<file path="config.mk">
export PLATFORM = asap7
export DESIGN_NAME = rambus_arbiter
export DESIGN_NICKNAME = d
export VERILOG_FILES = /design/src/rtl/rambus_arbiter.sv
export SDC_FILE = /design/constraint.sdc
export NUM_CORES = 1
export LEC_CHECK = 0
export BUFFER_PORTS_ARGS = -buffer_cell BUFx2_ASAP7_75t_R
export CORE_MARGIN = 1.5
export CORE_UTILIZATION = 36
export CORNER = BC
export CTS_CLUSTER_DIAMETER = 30
export DETAILED_ROUTE_END_ITERATION = 16
export PLACE_DENSITY = 0.93
export SETUP_SLACK_MARGIN = 50.0
export SLEW_MARGIN = 20
export SYNTH_ARGS = -nofsm -noshare
export SYNTH_HDL_FRONTEND = slang
export SYNTH_SLANG_ARGS = --single-unit
</file>
<file path="constraint.sdc">
# times in ps, capacitances in fF
create_clock -name clock -period 198 [get_ports clock]
set_input_delay 9.9 -clock clock [delete_from_list [all_inputs] [get_ports clock]]
set_output_delay 9.9 -clock clock [all_outputs]
set_load 2 [all_outputs]
</file>
<file path="src/rtl/rambus_arbiter.sv">
// Round-robin N-master Wishbone arbiter in front of the rambus RAM slave,
// with cycle-long bus locking and a per-access stb timeout that returns err.
module rambus_arbiter #(
    parameter int N_MASTERS = 2,
    parameter int ADDR_W    = 10,
    parameter int DATA_W    = 32,
    parameter int TIMEOUT   = 64,
    localparam int SEL_W    = DATA_W / 8
) (
    input  logic                        clock,
    input  logic                        reset_n,
    input  logic [N_MASTERS-1:0]        m_cyc_i,
    input  logic [N_MASTERS-1:0]        m_stb_i,
    input  logic [N_MASTERS-1:0]        m_we_i,
    input  logic [N_MASTERS*ADDR_W-1:0] m_addr_i,
    input  logic [N_MASTERS*DATA_W-1:0] m_dat_i,
    input  logic [N_MASTERS*SEL_W-1:0]  m_sel_i,
    output logic [DATA_W-1:0]           m_dat_o,
    output logic [N_MASTERS-1:0]        m_ack_o,
    output logic [N_MASTERS-1:0]        m_err_o,
    output logic                        s_cyc_o,
    output logic                        s_stb_o,
    output logic                        s_we_o,
    output logic [ADDR_W-1:0]           s_addr_o,
    output logic [DATA_W-1:0]           s_dat_o,
    output logic [SEL_W-1:0]            s_sel_o,
    input  logic [DATA_W-1:0]           s_dat_i,
    input  logic                        s_ack_i,
    output logic [N_MASTERS-1:0]        grant_o
);

    localparam int IDX_W  = $clog2(N_MASTERS);
    localparam int TCNT_W = (TIMEOUT > 1) ? $clog2(TIMEOUT) : 1;
    localparam logic [IDX_W-1:0]  LAST_RST = IDX_W'(N_MASTERS - 1);
    localparam logic [TCNT_W-1:0] TCNT_MAX = TCNT_W'((TIMEOUT > 0) ? TIMEOUT - 1 : 0);

    typedef enum logic {
        IDLE = 1'b0,
        BUSY = 1'b1
    } state_t;

    state_t               state_q, state_d;
    logic [N_MASTERS-1:0] grant_q, grant_d;
    logic [IDX_W-1:0]     last_q, last_d;
    logic [TCNT_W-1:0]    tcnt_q, tcnt_d;

    logic             pick_valid;
    logic [IDX_W-1:0] pick_idx;
    logic [IDX_W-1:0] cand;
    logic             busy;
    logic             own_cyc;
    logic             own_stb;
    logic             timeout_hit;

    // Search starts just after the last owner, so nobody can win twice in a row
    // while another master is requesting.
    always_comb begin
        // NOTE: every always_comb output gets a default first so no path infers a latch.
        pick_valid = 1'b0;
        pick_idx   = last_q;
        cand       = last_q;
        for (int k = 1; k <= N_MASTERS; k++) begin
            cand = IDX_W'((int'(last_q) + k) % N_MASTERS);
            if (!pick_valid && m_cyc_i[cand]) begin
                pick_valid = 1'b1;
                pick_idx   = cand;
            end
        end
    end

    // While BUSY, last_q holds the index of the current owner.
    assign busy        = (state_q == BUSY);
    assign own_cyc     = busy & m_cyc_i[last_q];
    assign own_stb     = own_cyc & m_stb_i[last_q];
    assign timeout_hit = (TIMEOUT != 0) && own_stb && !s_ack_i && (tcnt_q == TCNT_MAX);

    always_comb begin
        state_d = state_q;
        grant_d = grant_q;
        last_d  = last_q;
        tcnt_d  = '0;
        case (state_q)
            IDLE: begin
                if (pick_valid) begin
                    state_d = BUSY;
                    grant_d = N_MASTERS'(1) << pick_idx;
                    last_d  = pick_idx;
                end
            end
            BUSY: begin
                if (!own_cyc) begin
                    state_d = IDLE;
                    grant_d = '0;
                end else if (own_stb && !s_ack_i && !timeout_hit) begin
                    tcnt_d = tcnt_q + 1'b1;
                end
            end
            default: state_d = IDLE;
        endcase
    end

    always_ff @(posedge clock) begin
        // NOTE: reset is synchronous, sampled only at the clock edge; state uses <= so
        // every register updates from the same pre-edge values.
        if (!reset_n) begin
            state_q <= IDLE;
            grant_q <= '0;
            last_q  <= LAST_RST;
            tcnt_q  <= '0;
        end else begin
            state_q <= state_d;
            grant_q <= grant_d;
            last_q  <= last_d;
            tcnt_q  <= tcnt_d;
        end
    end

    assign s_cyc_o  = own_cyc;
    assign s_stb_o  = own_stb & ~timeout_hit;
    assign s_we_o   = busy & m_we_i[last_q];
    assign s_addr_o = busy ? m_addr_i[int'(last_q)*ADDR_W +: ADDR_W] : '0;
    assign s_dat_o  = busy ? m_dat_i[int'(last_q)*DATA_W +: DATA_W] : '0;
    assign s_sel_o  = busy ? m_sel_i[int'(last_q)*SEL_W +: SEL_W] : '0;
    assign m_dat_o  = s_dat_i;
    assign grant_o  = grant_q;

    // A reset arriving mid-access must not let a late ack or err escape.
    always_comb begin
        m_ack_o = '0;
        m_err_o = '0;
        if (reset_n) begin
            m_ack_o[last_q] = s_ack_i & s_stb_o;
            m_err_o[last_q] = timeout_hit;
        end
    end

endmodule

</file>
**After elaboration in Yosys (flattened, before gate mapping)**

Cells that the tools add are included.

- Shift-type cells: 4
- Div/mod/pow operators: 0
- Multipliers: 1
- Muxes and demuxes: 27
- Add/sub/neg operators: 3
- Order comparisons: 4
- Bitwise operators: 9
- Reduce and logical (&&, ||, !) cells: 11
- Equality and inequality tests: 3

Operators with widths:

| cell | count |
|---|---|
| $shiftx A64 B7 Y32 | 1 |
| $mux W32 | 1 |
| $shiftx A20 B6 Y10 | 1 |
| $mux W1 | 17 |
| $mux W10 | 1 |
| $mux W2 | 4 |
| $shiftx A8 B4 Y4 | 1 |
| $add A6 B1 Y6 const B | 1 |
| $eq A6 B6 Y1 const B | 1 |
| $lt A1 B2 Y1 const B | 3 |
| $and A1 B1 Y1 | 5 |
| $logic_and A1 B1 Y1 | 5 |
| $and A2 B2 Y2 | 2 |
| $mul A1 B3 Y4 const B | 1 |
| $mux W4 | 1 |
| $ne A2 B2 Y1 const B | 2 |
| $pmux W2 S2 | 1 |
| $reduce_and A2 Y1 | 2 |
| $reduce_and A4 Y1 | 1 |
| $logic_not A1 Y1 | 3 |
| $add A1 B1 Y1 const B | 2 |
| $not A1 Y1 | 2 |
| $pmux W1 S2 | 1 |
| $shl A1 B1 Y2 const A | 1 |
| other kinds (2) | 2 |

- ROM bits: 0
- Register bits: 10
- Bits in latches: 0
- Bits in writable memories: 0
- Input port bits: 133
- Output and inout bits: 87
- Memories: 0

**Longest topological paths before layout**

Gate-level depths: netlist of run 1.

- Depth in word-level cells: 11
- Gate-level depth with buffers: 5
- Mapped depth without buffers: 4

**Least setup slack after synthesis of run 1**

No wires, ideal clock.

- Kind: reg-to-output
- Start: reg tcnt_q[0]
- End: out s_stb_o
- Buffers on the path: 0
- Setup slack: 40.5 ps
- Data arrival time: 147.6 ps
- Required time: 188.1 ps
- Stages on the path, launching flop included: 5
- Cell sequence: DFFHQNx1 OR3x2 OR3x2 OR2x2 OA211x2

- Word-level cells in the longest chain between the ends: 4

Ends and longest elaborated chain:

| what | RTL line | text |
|---|---|---|
| start: declaration | 45 | `logic [TCNT_W-1:0] tcnt_q, tcnt_d;` |
| start signal: assignment | 114 | `tcnt_q <= tcnt_d;` |
| $eq A6 B6 Y1 | 75 | `assign timeout_hit = (TIMEOUT != 0) && own_stb && !s_ack_i && (tcnt_q == TCNT_MAX);` |
| $logic_and A1 B1 Y1 | 75 |  |
| $not A1 Y1 | 119 | `assign s_stb_o = own_stb & ~timeout_hit;` |
| $and A1 B1 Y1 | 119 |  |
| end: declaration | 22 | `output logic s_stb_o,` |

Every way passes these cells.

**Worst setup path after layout of run 1**

- Start: reg last_q
- End: out s_addr_o[0]

- Word-level cells in the longest chain between the ends: 3

Ends and longest elaborated chain:

| what | RTL line | text |
|---|---|---|
| start: declaration | 44 | `logic [IDX_W-1:0] last_q, last_d;` |
| start signal: assignment | 113 | `last_q <= last_d;` |
| $mul A1 B3 Y4 | 121 | `assign s_addr_o = busy ? m_addr_i[int'(last_q)*ADDR_W +: ADDR_W] : '0;` |
| $shiftx A20 B6 Y10 | 121 |  |
| $mux W10 | 121 |  |
| end: declaration | 24 | `output logic [ADDR_W-1:0] s_addr_o,` |

Every way passes these cells.

==> results of run 1 <==
[cells in the mapped netlist]
library cell / n
AND2x2: 98
AO21x1: 51
BUFx2: 47
DFFHQNx1: 10
AND3x1: 8
INVx1: 8
NAND2x1: 5
AND4x1: 3
NOR2x1: 3
OR3x1: 3
AO22x1: 2
OA21x2: 2
OAI21x1: 2
OR3x2: 2
XOR2x2: 2
AO33x2: 1
AOI21x1: 1
AOI221x1: 1
BUFx3: 1
BUFx6f: 1
OA211x2: 1
OR2x2: 1
[routing by layer]
| metal | vias up | routed length [um] | GRT usage |
|---|---|---|---|
| M5 | 18 | 116 | 0.06405 |
| M3 | 224 | 352 | 0.1396 |
| M4 | 139 | 92 | 0.02727 |
| M6 | 2 | 3 | 0.005676 |
| M7 | - | 0 | 0 |
| M2 | 1182 | 258 | 0.1393 |
| M1 | 1041 | - | - |
[report_power, final]
part	total, uW	switching [uW]	internal (uW)
clock	60.3	27.9	32.4
combinational	240	97.0	143
sequential	83.3	3.58	79.7
[cell type report]
cell class	instances	share of cell area
flip-flops and latches	10	0.08241
inverters	8	0.01025
clock buffers	4	0.009430
well taps	58	0.04756
multi-input cells	186	0.4785
repair buffers	171	0.3719
[sequential cells by signal, summed over array words and instances (netlist names)]
name     count
tcnt_q       6
grant_o      2
busy         1
last_q       1
[repair_timing]
item	CTS	global route
setup endpoints to repair	53	58
hold buffers	1	0
resized for setup	18	5
setup buffers	6	1
hold endpoints to repair	2	0
pin swaps	8	7
gates cloned	0	1
[stage by stage]
step | power, uW | instance area [um^2] | utilization
after CTS | 381.7 | 35.12 | 0.5538
after floorplan | 254.5 | 23.82 | -
after global routing | 398.1 | 35.56 | 0.5607
after detailed placement | 317.2 | 33.77 | 0.5324
after global placement | 314.4 | 33.77 | 0.5324
final | 383.7 | 35.56 | 0.5607
[cells by family after synthesis]
group                     after synthesis  share of synthesized area
and+or+nand+nor                       123                     0.4547
xor gates and xnor gates                2                    0.01346
buffers and inverters                  57                     0.1683
AOI/OAI and AO/OA                      61                     0.2411
DFF                                    10                     0.1224
[worst max-delay path by stage]
| stage | startpoint | slack, ps | cells past startpoint | endpoint |
|---|---|---|---|---|
| finish | last_q | 6 | 5 | s_addr_o[0] |
| global route | last_q | 2 | 5 | s_dat_o[9] |
| CTS | tcnt_q[1] | 10 | 5 | s_stb_o |
| detailed placement | tcnt_q[0] | 23 | 5 | s_stb_o |
| global placement | tcnt_q[0] | 25 | 5 | s_stb_o |
| floorplan | tcnt_q[0] | 41 | 4 | s_stb_o |
[critical path, cell delays in order, from the launching register on]
cell and delay [ps]:
DFFHQNx2 55, INVx2 13, BUFx10 22, AO21x1 22
AND2x2 14, BUFx2 15
==> results.md, run 1 <==
* Status: completed
* Clock Latency Late Sink at 30 ps
* Post-Syn Instances at 253
* Avg Cell Area, Syn at about 0.094 um^2
* Syn Nets at 386
* Setup TNS at 0 ps
* Synth top area cells: AND2x2, AO21x1, BUFx2
* DP Worst Slack at 22.91 ps
* Layout fillers at 344
* Synth warn at 1
* H-tree Lvls at 1
* Worst-Margin Slew at 72.79 ps
* Leakage at about 0.025 uW
* Worst endpoint data arrival time at 182 ps
* MaxCap Viol Count at 0
* Placeable Area at 63.42 um^2
* DRC at 0
* PwrDens at 10,790 nW/um^2
* Area occupied by multi-input gates at 17.01 um^2
* GRT overflow at 0
* Sequential cell area at 2.931 um^2
* Ports at 220
* Tmin final at 192.1 ps
* Distinct cells, synth at 22
* Clk_skew at 2.224 ps
* CP Launch Type: flop
* Hold_sp: s_ack_i
* Slew headroom at 0.7725
* Min Hold Slack at 5.840 ps
* Fin crit share at 0.9704
* Post-Route WL at 823 um
* HP Class: in -> reg
* Critical Path Sink Type: output port
* RSZ-0062 raised after global routing: yes
* Share of layout cells above drive strength 1 at 0.7520
* Setup slack, reg-to-reg at approximately 30 ps
* Vias in the first global route at 2,533
* Iteration-0 DRC count of the detailed router at 56
* Root Driver: BUFx2
* Final HPWL DP at 686.7 um
* Seq/Total Area, Yosys at 0.1224
* Largest net degree at the start of global routing at 36
* Fin. max-slew vios at 0
* Ant. Diodes at 0
* Endpoints failing setup at 0
* Worst-path clk slew at 16 ps
* Final hold viol count at 0
* VDD IR max at 2.455 mV
* Final ANT Viol Nets at 0
* Worst r2r src: last_q
* Most common cell after layout, fill and taps aside: BUFx2
* Area share of the largest cell type after synthesis at 0.3599
* Hold depth at 3
* Via Count at roughly 2.6k
* Req. time, crit path at approximately 190 ps
* Crit Reg-Reg Endpoint: tcnt_q[4]
* Die Area at 124.0 um^2
* Highest clock rate at 5204 MHz
* Crit path kind: reg -> out
* Nets at 513
* Reg2reg path depth at 5
* Worst Path Max Fanout at 32
* Setup slack after layout at ~5.9 ps
* Die Y-Extent at approximately 11 um
* First-pass GRT wire length at 1222 um
* Area leader, netlist: AND2x2
* Vias/cell at 5.963
* #FFs+latches synth at 10
* Non-filler cells in the finished layout at 437
* Clk buf depth at 2
* Num CTS Buffers at 3
* Cell area after synthesis at 23.82 um^2
* Die W at 11.13 um
* Final GP Congestion at about 0.53
* DRT Pass-1 Iters at 4
* Initial core utilization at 0.3756
* Placed cells at 424
* Hold EP: tcnt_q[0]
* GRT Resource Usage Total at 0.07570
* TritonCTS Sinks at 10
* CTS tree: done
* Most frequent cells in the layout: BUFx2, AND2x2, AO21x1, BUFx3, DFFHQNx1
* Area grow syn2layout at 49.26%
* Routed WL per cell at 1.883 um
* Row cnt at 29
* # port buffers at 155
No activity file was read; power rests on OpenSTA's default activity.
==> run 2: changes to the inputs <==
--- a/config.mk
+++ b/config.mk
@@ -5,12 +5,14 @@
 export SDC_FILE = /design/constraint.sdc
 export NUM_CORES = 1
 export LEC_CHECK = 0
+export ABC_AREA = 1
 export BUFFER_PORTS_ARGS = -buffer_cell BUFx2_ASAP7_75t_R
 export CORE_MARGIN = 1.5
-export CORE_UTILIZATION = 36
+export CORE_UTILIZATION = 35
 export CORNER = BC
 export CTS_CLUSTER_DIAMETER = 30
 export DETAILED_ROUTE_END_ITERATION = 16
+export GPL_TIMING_DRIVEN = 0
 export PLACE_DENSITY = 0.93
 export SETUP_SLACK_MARGIN = 50.0
 export SLEW_MARGIN = 20
==> run 2 against run 1 <==
Net effect:
- via count increased by 10%
- synthesized cell count is 16% lower
- clock power shrank 25%
- combinational power is 45% higher
- clock skew shrank 0.41 ps
- count of clock-buffer cells in the layout fell by 1
- non-clock buffer count rose by 85
- largest cell class is now non-clock buffers
- fmax is 6.0% higher
- critical path type unchanged
==> results.md, run 2 <==
* Status: completed
* Crit Reg-Reg Endpoint: grant_o[1]
* Syn Nets at 346 (-10%)
* Layout fillers at 341 (-0.87%)
* #FFs+latches synth at 10 (unchanged)
* Wire length on M2 at 306 um (+19%)
* Area share of the largest cell type after synthesis at 0.4352 (+0.07538)
* Cell Area, Placed at 37.78 um^2 (+12%)
* Vias/cell at 5.979 (+0.27%)
* Final GP Congestion at 0.5520 (+3.3%)
* DRT Pass-1 Iters at 2 (-2)
* Setup slack, reg-to-reg at 39 ps (+10 ps)
* Worst endpoint data arrival time at 171 ps (-11 ps)
* M3 Wirelength at 413 um (+17%)
* Slew headroom at 0.8454 (+0.07288)
* Seq/Total Area, Yosys at 0.1295 (+0.007135)
* Clock Latency Late Sink at 29 ps (about the same)
* Top cells by count, synth: OA21x2, BUFx2, INVx1
* GRT Resource Usage Total at 0.09149 (+0.01579)
* Hold_buf cts at 0 (-1)
* Worst r2r src: last_q
* Avg Cell Area, Syn at 0.1057 um^2 (+12%)
* Row cnt at 29 (unchanged)
* Worst Path Max Fanout at 8 (-75%)
* Routed WL per cell at 2.031 um (+7.9%)
* Routed wl M4 at 132 um (+43%)
* Critical Path End: m_ack_o[1]
* Worst-path clk slew at 14 ps (-2 ps)
* Most flops, register: tcnt_q
* Die Y-Extent at 11.02 um (-1.0%)
* Reg2reg path depth at 9 (+4)
* Setup TNS at 0 ps (unchanged)
* Die Area at 121.4 um^2 (-2.1%)
* Clk buf depth at 2 (unchanged)
* # port buffers at 186 (+20%)
* Leakage at 0.02749 uW (+9.4%)
* First-pass GRT wire length at 1451 um (+19%)
* PwrDens at 11,460 nW/um^2 (+6.3%)
* Placeable Area at 62.58 um^2 (-1.3%)
* DRC at 0 (unchanged)
* Die W at 11.02 um (-1.0%)
* TritonCTS Sinks at 10 (unchanged)
* Async set-reset flop share out of synthesis at 0 (unchanged)
* Synth Flop Type: DFFHQNx1
* Root Driver: BUFx2
* Fin. max-slew vios at 0 (unchanged)
* RSZ-0062 raised after global routing: yes
* Nets at 558 (+8.8%)
* Most common cell after layout, fill and taps aside: BUFx2
* VDD IR max at 2.576 mV (+4.9%)
* Cell area after synthesis at 22.51 um^2 (-5.5%)
* Largest net degree at the start of global routing at 11 (-69%)
* Synth warn at 1 (unchanged)
* Num CTS Buffers at 3 (unchanged)
* Share of layout cells above drive strength 1 at 0.8700 (+0.1180)
* Clk_skew at 1.811 ps (-0.4127 ps)
* Ports at 220 (unchanged)
* Post-Syn Instances at 213 (-16%)
* Distinct cells, synth at 19 (-14%)
* Crit path kind: reg -> out
* HP Class: in -> reg
* GRT overflow at 0 (unchanged)
* Max Used Layer: M5
* CP startpoint: last_q
* Vias in the first global route at 2,904 (+15%)
* Synth top area cells: OA21x2, BUFx2, DFFHQNx1
* Area leader, netlist: OA21x2
* Initial core utilization at 0.3597 (-0.01589)
* Placed cells at 457 (+7.8%)
* Iteration-0 DRC count of the detailed router at 68 (+21%)
* Final ANT Viol Nets at 0 (unchanged)
* Most common cell in the synthesized netlist: OA21x2
* Req. time, crit path at 188 ps (about the same)
* Non-filler cells in the finished layout at 481 (+10%)
* Fin crit share at 0.9158 (-0.05466)
* Area grow syn2layout at 83.42%
* Tmin final at 181.3 ps (-10.82 ps)
* Highest clock rate at 5515 MHz (+6.0%)
* H-tree Lvls at 1 (unchanged)
* Post-Route WL at 977 um (+19%)
* CP Launch Type: flop
* Worst-Margin Slew at 49.47 ps (-23.32 ps)
* MaxCap Viol Count at 0 (unchanged)
* Number of flip-flops under the largest register name at 6 (unchanged)
* Endpoints failing setup at 0 (unchanged)
* Critical Path Sink Type: output port
* Final hold viol count at 0 (unchanged)
* Via Count at 2,876 (+10%)
* CTS tree: done
* Ant. Diodes at 0 (unchanged)
* Final HPWL DP at 865.1 um (+26%)
* Final instance area at 41.29 um^2 (+16%)
* Most frequent cells in the layout: BUFx2, OA21x2, BUFx3, BUFx6f, INVx1
run 2: through the flow:
stage / power, uW / worst slack [ps] / util / hold slack [ps]
after floorplan: 275.9 / 52.36 / - / 19.52
after detailed placement: 393.0 / 28.60 / 0.6037 / 32.40
final: 473.4 / 16.68 / 0.6598 / 0.6842
after global placement: 389.7 / 30.19 / 0.6037 / 31.88
after CTS: 464.9 / 19.17 / 0.6480 / 0.9814
after global routing: 489.1 / 9.768 / 0.6598 / 0.7464
run 2: worst min path at each step:
stage / start / end / slack (ps) / cells after the start
floorplan: m_cyc_i[1] / grant_o[0] / 20 / 2
global placement: reset_n / busy / 32 / 2
detailed placement: reset_n / busy / 32 / 2
CTS: reset_n / busy / 1 / 2
global route: reset_n / busy / 0.7 / 2
finish: reset_n / busy / 0.7 / 2
run 2: repair_timing:
| action | CTS | global route |
|---|---|---|
| setup endpoints to repair | 54 | 59 |
| resized for setup | 41 | 13 |
| setup buffers | 17 | 3 |
| pin swaps | 8 | 1 |
| cloned | 0 | 1 |
run 2: cell families (layout without fill, tap and decap cells):
kind of cell	after synthesis	in the layout	synth area share
and+or+nand+nor	31	31	0.1671
AOI/OAI and AO/OA	106	106	0.4845
DFF	10	10	0.1295
xor gates and xnor gates	4	4	0.02850
buffers and inverters	62	272	0.1904
run 2: layout make-up:
type / count / area, um^2 / area share
flip-flops and latches: 10 / 2.916 / 0.07062
repair buffers: 207 / 16.11 / 0.3902
clock buffers: 3 / 0.2187 / 0.005297
multi-input cells: 141 / 15.48 / 0.3750
plain buffers: 49 / 4.214 / 0.1020
inverters: 13 / 0.6561 / 0.01589
well taps: 58 / 1.691 / 0.04096
run 2: layer usage:
layer,GRT usage,vias up
M1,-,1113
M2,0.1708,1368
M3,0.1742,266
M4,0.04409,129
M5,0.06107,0
M6,0,0
M7,0,-
run 2: power by group:
group | leakage (uW) | total [uW] | switching (uW) | internal [uW]
sequential | 0.00161 | 81.5 | 1.52 | 80.0
combinational | 0.0257 | 347 | 144 | 203
clock | 0.000130 | 45.3 | 24.9 | 20.4
total | 0.0275 | 473 | 170 | 303
run 2: critical path, cell delays in order (launching register included):
cell and delay (ps):
DFFHQNx1 40, BUFx6f 19, INVx6 8, NOR2x2 9
NOR2x2 13, AND2x4 18, NAND2x2 9, NOR2x1 8
BUFx3 15
